## config.mk

```make
export PLATFORM = asap7
export DESIGN_NAME = sample_sum_sched
export DESIGN_NICKNAME = d
export VERILOG_FILES = /design/src/rtl/sample_sum_pkg.sv /design/src/rtl/ch_next_sel.sv /design/src/rtl/sample_sum_sched.sv
export SDC_FILE = /design/constraint.sdc
export NUM_CORES = 1
export LEC_CHECK = 0
export BUFFER_PORTS_ARGS = -buffer_cell BUFx2_ASAP7_75t_R
export CAP_MARGIN = 30
export CORE_UTILIZATION = 61
export CORNER = TC
export DETAILED_ROUTE_END_ITERATION = 8
export PLACE_DENSITY = 0.86
export SLEW_MARGIN = 20
export SYNTH_ARGS = -nofsm -noshare
export SYNTH_HDL_FRONTEND = slang
export SYNTH_SLANG_ARGS = --single-unit
```

## constraint.sdc

```tcl
# times in ps, capacitances in fF
create_clock -name clk -period 610 [get_ports clk]
set_input_delay 61 -clock clk [delete_from_list [all_inputs] [get_ports clk]]
set_output_delay 61 -clock clk [all_outputs]
set_load 3 [all_outputs]
```

## src/rtl/sample_sum_pkg.sv

```systemverilog
// Shared definitions for the sample-sum scheduler: FSM states and the
// integration wait length derived from the summer configuration.
package sample_sum_pkg;

  typedef enum logic [1:0] {
    IDLE,
    INTEGRATE,
    READOUT
  } state_t;

  function automatic int unsigned wait_cycles(input int unsigned presample_num,
                                              input int unsigned sample_num);
    return presample_num + sample_num + 3;
  endfunction

endpackage

```

## src/rtl/ch_next_sel.sv

```systemverilog
// Masked channel search: returns the lowest unmasked index above cur (or from 0
// when from_start is set) and whether no further unmasked channel follows it.
module ch_next_sel #(
  parameter int N_CH = 4,
  parameter int CH_W = 2
) (
  input  logic [N_CH-1:0] mask,
  input  logic [CH_W-1:0] cur,
  input  logic            from_start,
  output logic [CH_W-1:0] nxt,
  output logic            found,
  output logic            last
);

  always_comb begin
    nxt   = '0;
    found = 1'b0;
    last  = 1'b1;
    for (int unsigned i = 0; i < N_CH; i++) begin
      if (mask[i] && (from_start || (i > 32'(cur)))) begin
        if (!found) begin
          nxt   = CH_W'(i);
          found = 1'b1;
        end else begin
          last = 1'b0;
        end
      end
    end
  end

endmodule

```

## src/rtl/sample_sum_sched.sv

```systemverilog
// Sequences an L0 trigger to all channel summers, waits out the integration
// window, captures every channel result and reads out the unmasked ones.
module sample_sum_sched
  import sample_sum_pkg::*;
#(
  parameter int N_CH          = 4,
  parameter int PRESAMPLE_NUM = 8,
  parameter int SAMPLE_NUM    = 16,
  parameter int DATA_W        = 12,
  localparam int CH_W         = (N_CH > 1) ? $clog2(N_CH) : 1
) (
  input  logic                     clk,
  input  logic                     rst,
  input  logic                     l0_in,
  input  logic                     enable,
  input  logic [N_CH-1:0]          ch_mask,
  input  logic [N_CH*DATA_W-1:0]   ch_data,
  output logic                     l0_out,
  output logic                     busy,
  output logic                     out_valid,
  input  logic                     out_ready,
  output logic [DATA_W-1:0]        out_data,
  output logic [CH_W-1:0]          out_ch,
  output logic                     out_last,
  output logic [15:0]              evt_cnt,
  output logic [15:0]              drop_cnt
);

  localparam int unsigned WAIT   = wait_cycles(PRESAMPLE_NUM, SAMPLE_NUM);
  localparam int          WAIT_W = $clog2(WAIT + 1);

  state_t              state;
  logic [WAIT_W-1:0]   wait_cnt;
  logic [DATA_W-1:0]   cap    [N_CH];
  logic [DATA_W-1:0]   ch_arr [N_CH];
  logic [N_CH-1:0]     mask_q;
  logic                in_integ;
  logic [N_CH-1:0]     sel_mask;
  logic [CH_W-1:0]     sel_nxt;
  logic                sel_found;
  logic                sel_last;

  always_comb begin
    for (int unsigned i = 0; i < N_CH; i++) begin
      ch_arr[i] = ch_data[i*DATA_W +: DATA_W];
    end
  end

  // During INTEGRATE the selector looks at the live mask to pick the first
  // word at capture; afterwards it walks the captured mask from out_ch.
  assign in_integ = (state == INTEGRATE);
  assign sel_mask = in_integ ? ch_mask : mask_q;

  ch_next_sel #(
    .N_CH(N_CH),
    .CH_W(CH_W)
  ) u_sel (
    .mask      (sel_mask),
    .cur       (out_ch),
    .from_start(in_integ),
    .nxt       (sel_nxt),
    .found     (sel_found),
    .last      (sel_last)
  );

  always_ff @(posedge clk or posedge rst) begin
    if (rst) begin
      state     <= IDLE;
      l0_out    <= 1'b0;
      busy      <= 1'b0;
      out_valid <= 1'b0;
      out_last  <= 1'b0;
      out_data  <= '0;
      out_ch    <= '0;
      evt_cnt   <= '0;
      drop_cnt  <= '0;
      wait_cnt  <= '0;
      mask_q    <= '0;
      for (int unsigned i = 0; i < N_CH; i++) begin
        cap[i] <= '0;
      end
    end else begin
      l0_out <= 1'b0;
      if (l0_in && !(state == IDLE && enable) && (drop_cnt != '1)) begin
        drop_cnt <= drop_cnt + 16'd1;
      end
      case (state)
        IDLE: begin
          if (l0_in && enable) begin
            l0_out   <= 1'b1;
            evt_cnt  <= evt_cnt + 16'd1;
            wait_cnt <= WAIT_W'(WAIT);
            state    <= INTEGRATE;
            busy     <= 1'b1;
          end
        end
        INTEGRATE: begin
          wait_cnt <= wait_cnt - 1'b1;
          if (wait_cnt == WAIT_W'(1)) begin
            for (int unsigned i = 0; i < N_CH; i++) begin
              cap[i] <= ch_arr[i];
            end
            mask_q <= ch_mask;
            if (sel_found) begin
              state     <= READOUT;
              out_valid <= 1'b1;
              out_ch    <= sel_nxt;
              out_data  <= ch_arr[sel_nxt];
              out_last  <= sel_last;
            end else begin
              state <= IDLE;
              busy  <= 1'b0;
            end
          end
        end
        READOUT: begin
          if (out_ready) begin
            if (out_last) begin
              state     <= IDLE;
              busy      <= 1'b0;
              out_valid <= 1'b0;
              out_last  <= 1'b0;
            end else begin
              out_ch   <= sel_nxt;
              out_data <= cap[sel_nxt];
              out_last <= sel_last;
            end
          end
        end
        default: begin
          state <= IDLE;
          busy  <= 1'b0;
        end
      endcase
    end
  end

endmodule

```

# == After elaboration in Yosys (flattened, before gate mapping) ==
# Index checks and enable logic that the tools add are counted.
# Widths: inputs -> output; s select.
# word_totals
ramBits,0
n_memories,0
rom_bits,0
latchBits,0
out_inout_bits,50
register_bits,109
inputBits,57
wordCells,114
# classes
n_bitwise,1
n_mul,0
div,0
shift,0
magnitude_cmp,4
muxes,57
n_addsub,3
n_eq_ne,11
n_reduce_logical,23
# op_table
cell,count
$mux 12,8
$bmux 12 s2,2
$add 16x1->16 const B,2
$mux 2,14
$mux 1,24
$pmux 12 s2,1
$ne 16x16->1 const B,1
$reduce_and 5->1,3
$pmux 5 s2,1
$logic_and 1x1->1,8
$ne 2x2->1 const B,4
$reduce_and 4->1,2
$ne 2x1->1 const B,3
$pmux 2 s3,1
$reduce_and 2->1,3
$eq 5x1->1 const B,1
$mux 5,1
$sub 5x1->5 const B,1
$gt 2x2->1 const A,2
$mux 4,1
$pmux 1 s2,2
$pmux 2 s2,1
$reduce_bool 2->1,2
$ge 3x3->1 const B,1
other kinds (8),10

# == Longest topological paths before layout ==
# logic_depth
ltp_word,17
depth_mapped,8
ltp_nobuf,7

# == Cells and area by module ==
# A second synthesis with hierarchy kept.
# hier_totals
hier_cells,680
hier_area_um2,92.860
# by_module_without_submodules
module,instances,cells_per_inst,seq_area_each_um2,area_per_inst_um2
sample_sum_sched,1,660,41.320,91.081
ch_next_sel,1,20,0.000,1.779

# == Worst setup path before layout ==
# Ideal clock, no wire load.
# synth_timing
path_kind,register to register
from,register state[0]
to,register evt_cnt[15]
arrival_time_ps,367.7
setup_slack_ps,214.5
synth_period_minus_slack_ps,395.5
stages_incl_launch_ff,9
setup_ps,27.8
path_buffers,1
required_ps,582.2
cell_sequence,DFFASRHQNx1 > BUFx4f > NAND2x1 > OR5x1 > OR4x1 > OR5x1 > OR5x1 > NOR2x1 > XNOR2x1
# synth_between
elab_chain_cells,2
# synth_lines
item,line,text
start: declaration,sample_sum_sched.sv:32,state_t state;
start signal: assignment,sample_sum_sched.sv:68,state <= IDLE;
start signal: assignment,sample_sum_sched.sv:93,state <= INTEGRATE;
start signal: assignment,sample_sum_sched.sv:105,state <= READOUT;
$logic_not 2->1,sample_sum_sched.sv:87,case (state)
$reduce_and 2->1 (no line),-,
end signal: assignment,sample_sum_sched.sv:91,evt_cnt <= evt_cnt + 16'd1;
end: declaration,sample_sum_sched.sv:25,"output logic [15:0] evt_cnt,"
# Every way passes these cells.
# A chain may end at the register's enable or synchronous reset.

# == Worst setup path after layout ==
# layout_timing
from,register state[0]
to,register out_data[7]
# layout_between
elab_chain_cells,17
word_cells_on_any_way,38
classes_between,eq/ne (6); mux (22); bitwise (1); reduce/logical (9)
# layout_lines
item,line,text
$eq 2x1->1,"sample_sum_sched.sv:51, sample_sum_sched.sv:87",
$mux 4,sample_sum_sched.sv:52,assign sel_mask = in_integ ? ch_mask : mask_q;
$logic_and 1x1->1,ch_next_sel.sv:20,if (mask[i] && (from_start || (i > 32'(cur)))) begin
$mux 1,ch_next_sel.sv:20,
$mux 1,ch_next_sel.sv:21,if (!found) begin
$mux 2,ch_next_sel.sv:20,
$mux 2,ch_next_sel.sv:21,
$mux 2,ch_next_sel.sv:20,
$mux 2,ch_next_sel.sv:21,
$mux 2,ch_next_sel.sv:20,
$not 2->3 (implied by the code),"sample_sum_sched.sv:108, sample_sum_sched.sv:125",
"$bmux 12 s2, on equally long branches","sample_sum_sched.sv:125, sample_sum_sched.sv:108",
"$mux 12, on equally long branches (2 in series)","sample_sum_sched.sv:125, sample_sum_sched.sv:108",
"$mux 12, on equally long branches","sample_sum_sched.sv:118, sample_sum_sched.sv:104",
"$mux 12, on equally long branches","sample_sum_sched.sv:117, sample_sum_sched.sv:99",
$pmux 12 s2,sample_sum_sched.sv:87,
end signal: assignment,sample_sum_sched.sv:108,out_data <= ch_arr[sel_nxt];
end signal: assignment,sample_sum_sched.sv:125,out_data <= cap[sel_nxt];
end: declaration,sample_sum_sched.sv:22,"output logic [DATA_W-1:0] out_data,"
# Several ways; a longest one is shown, not always the timed one. The select of a mux whose other input is x is not followed.

==> metrics.csv <==
stage,metric,value,unit
final_layout,"most common cell after layout, fill and taps aside",INVx1,
setup_path,CP required,673,ps
setup_path,Crit. End Element,flip-flop,
power_and_ir_drop,Peak VDD IR,2.786,mV
setup_path,CP Launch Type,flip-flop,
grt,Total GRT Usage,12.36,%
setup_path,Worst EP arrival,509,ps
clock_network,TritonCTS clock tree,done,
final_layout,n_diodes,0,
clock_network,CTS clock-pin slew for the worst setup and hold paths,32,ps
timing,skew final,5.019,ps
synthesis,Mapped Cells,668,
detailed_routing,first-pass iteration count of the detailed router,4,
final_layout,"Core Util, Final",73.10,%
timing,Max Freq,2243,MHz
detailed_routing,starting DRC count in detailed routing,282,
timing,Hold WS,10.56,ps
power_and_ir_drop,Seq pwr share,32.9,%
grt,first-pass GRT wire length,3138,um
synthesis,synth warn,1,
final_layout,nets@finish,916,
grt,Top Usage Layer GRT,M2,
timing,Fin. Hold Viols,0,
hold_path,hold path cells,2,
run_status,outcome,completed,
setup_path,Worst Reg2Reg Path Length in Cells,7,
synthesis,post-synthesis register bit count,108,
detailed_routing,Via density,7.431,
placed_design,pre-CTS WS,177.4,ps
placed_design,HPWL Detailed,1446,um
setup_path,"Critical Path, Cell by Cell",INVx1 > AND3x1 > BUFx3 > NOR2x1 > AND3x1 > OR4x1 > OA211x2,
clock_network,Post-CTS Setup Repair Bufs,0,
timing,post-route minimum period,445.8,ps
timing,setup TNS,0,ps
setup_path,CP max stage delay,101,ps
detailed_routing,final wirelength,1977,um
power_and_ir_drop,clock share of power,11.0,%
clock_network,htree depth,3,
power_and_ir_drop,Combinational Power Share,56.0,%
placed_design,routability cong.,0.6180,
floorplanning,Die Span Y,14.18,um
hold_path,Hold Path Sink,cap[46],
grt,grt M4 use,3.585,%
synthesis,"Top FF cell, synth",DFFASRHQNx1,
floorplanning,initial core utilization,62.73,%
setup_path,r2r setup slk,164,ps
floorplanning,DIE WIDTH,14.18,um
timing,Slew Limit Fails,0,
clock_network,CTS Buf Count,9,
timing,Rel. slew slack,30.77,%
floorplanning,num ports,107,
placed_design,DP Area,103.6,um2
timing,"Setup violations, final",0,
grt,routing usage on M3,22.68,%
timing,Final period util,73.09,%
synthesis,Mapped Area,90.54,um2
grt,largest net degree at the start of global routing,53,
synthesis,Avg Inst Size Synth,0.1355,um2
placed_design,port bufs,106,
hold_path,Hold Path Class,primary input to flip-flop,
power_and_ir_drop,switch share,41.25,%
clock_network,Root Driver,BUFx4,
final_layout,post-route cell area,105.5,um2
floorplanning,die area,201.2,um2
run,max_cap viols,0,
setup_path,worst reg2reg path startpoint,state[0],
clock_network,Post-CTS Hold Buffers,1,
power_and_ir_drop,internal power,0.6417,mW
setup_path,Crit Reg-Reg Endpoint,out_data[7],
timing,Least-Margin Pin Slew,221.5,ps
setup_path,"most used cell, CP",AND3x1,
setup_path,CP max-delay cell,DFFASRHQNx1,
synthesis,asr flop ratio synth,100.0,%
power_and_ir_drop,pwr/cell area,10350,nW/um2
final_layout,"commonest non-fill, non-tap cells in the layout","INVx1 (116), DFFASRHQNx1 (108), TIEHIx1 (108)",
power_and_ir_drop,switching pwr,0.4505,mW
setup_path,CP max FO,27,
final_layout,proportion of layout cells with a drive suffix above 1,30.32,%
grt,number of global-route vias before repair,6367,
detailed_routing,Vias,7074,
floorplanning,total core area,144.3,um2
synthesis,number of distinct library cells after synthesis,31,
synthesis,register area share after synthesis,45.22,%
timing,final setup margin,164.2,ps
floorplanning,Std-Cell Rows,44,
detailed_routing,WL/cell,2.077,um
setup_path,CP Class,flip-flop to flip-flop,
clock_network,# resized after CTS,0,
grt,M2 Usage GRT,30.57,%
grt,GR Overflow Total,0,
power_and_ir_drop,Pleak,72.65,nW
timing,RSZ-0062 raised after global routing,no,
clock_network,CTS sink cnt,108,
hold_path,min-delay src,ch_data[10],
detailed_routing,Antenna Nets Post-Route,0,
clock_network,"Clk Latency, worst-skew pair",69,ps
final_layout,Synth-to-Final Area Change,16.54,%
detailed_routing,DRC viols,0,
clock_network,CTS Buffer Depth,2,
-- registers in the layout, summed over array words and instances (netlist names) --
register and cells:
cap 48, state 2, l0_out 1, busy 1
drop_cnt 16, out_valid 1, out_ch 2, out_last 1
evt_cnt 16, wait_cnt 5, mask_q 3, out_data 12
-- per-layer routing --
layer  routed length (um)  up-vias  part of all wire, %
M1                      -     2552                    -
M2                    626     3768                   32
M3                    921      666                   47
M4                    337       88                   17
M5                     92        0                  4.7
M6                      0        0                    0
M7                      0        -                    0
-- power groups by stage --
stage | Sequential [mW] | Clock, mW | Combinational [mW]
final | 0.360 | 0.121 | 0.612
after global routing | 0.364 | 0.127 | 0.637
after CTS | 0.359 | 0.121 | 0.607
after detailed placement | 0.365 | 0 | 0.605
after global placement | 0.363 | 0 | 0.594
after floorplan | 0.353 | 0 | 0.530
-- worst max path at each step --
stage                     startpoint     endpoint  slack (ps)  cells past startpoint
after floorplan             state[0]  evt_cnt[15]         215                      8
after global placement      state[1]  out_data[4]         185                      7
after detailed placement    state[0]  out_data[7]         177                      7
after CTS                   state[0]  out_data[7]         171                      7
after global routing        state[0]  out_data[7]         152                      7
final                       state[0]  out_data[7]         164                      7
-- through the flow --
step / power, mW / std cells
3_3_place_gp: 0.9568 / 933
2_1_floorplan: 0.8831 / 775
5_1_grt: 1.129 / 952
3_5_place_dp: 0.9702 / 935
4_1_cts: 1.087 / 952
6_report: 1.092 / 952
-- synth_stat cells (2+ instances only) --
cell type	instances	area, um2
OA222x2	2	0.3499
OAI21x1	9	1.050
AO21x1	60	5.249
AND4x1	3	0.3062
NAND2x1	27	2.362
XNOR2x2	25	4.010
OR4x1	19	1.939
AOI21x1	2	0.2333
BUFx2	39	2.843
OR2x2	10	0.8748
NOR2x1	12	1.050
DFFASRHQNx1	108	40.94
OR3x1	57	4.986
AO221x1	12	1.750
AND2x2	5	0.4374
AOI22x1	12	1.750
OA22x2	2	0.2916
OR5x1	6	0.6998
INVx1	117	5.118
OA21x2	61	6.226
OA211x2	26	3.033
AND3x1	45	3.937
-- worst max-delay path: cells and delay by family, from the launching register on --
family	cells	cell delay [ps]
AND/OR/NAND/NOR	4	199
flip-flops	1	101
buffers and inverters	2	100
AO/OA/AOI/OAI	1	36
-- layout make-up --
class,count,area [um2]
tap,88,2.566
inverter,117,5.147
multi-input combinational,401,41.39
clock buffer,12,1.531
timing repair buffer,114,8.879
sequential,108,40.94
fill,738,38.83
clock inverter,4,0.3353
tie,108,4.724
-- kinds of logic (layout without fill, tap and decap cells) --
group,count (synthesis),after routing,synth area share [%]
flops,108,108,45.22
compound gates,190,190,22.64
xor+xnor,26,26,4.622
other cells,1,108,0.04831
buf+inv,158,247,9.018
simple gates,185,185,18.45
Power figures use the tool's default switching activity.
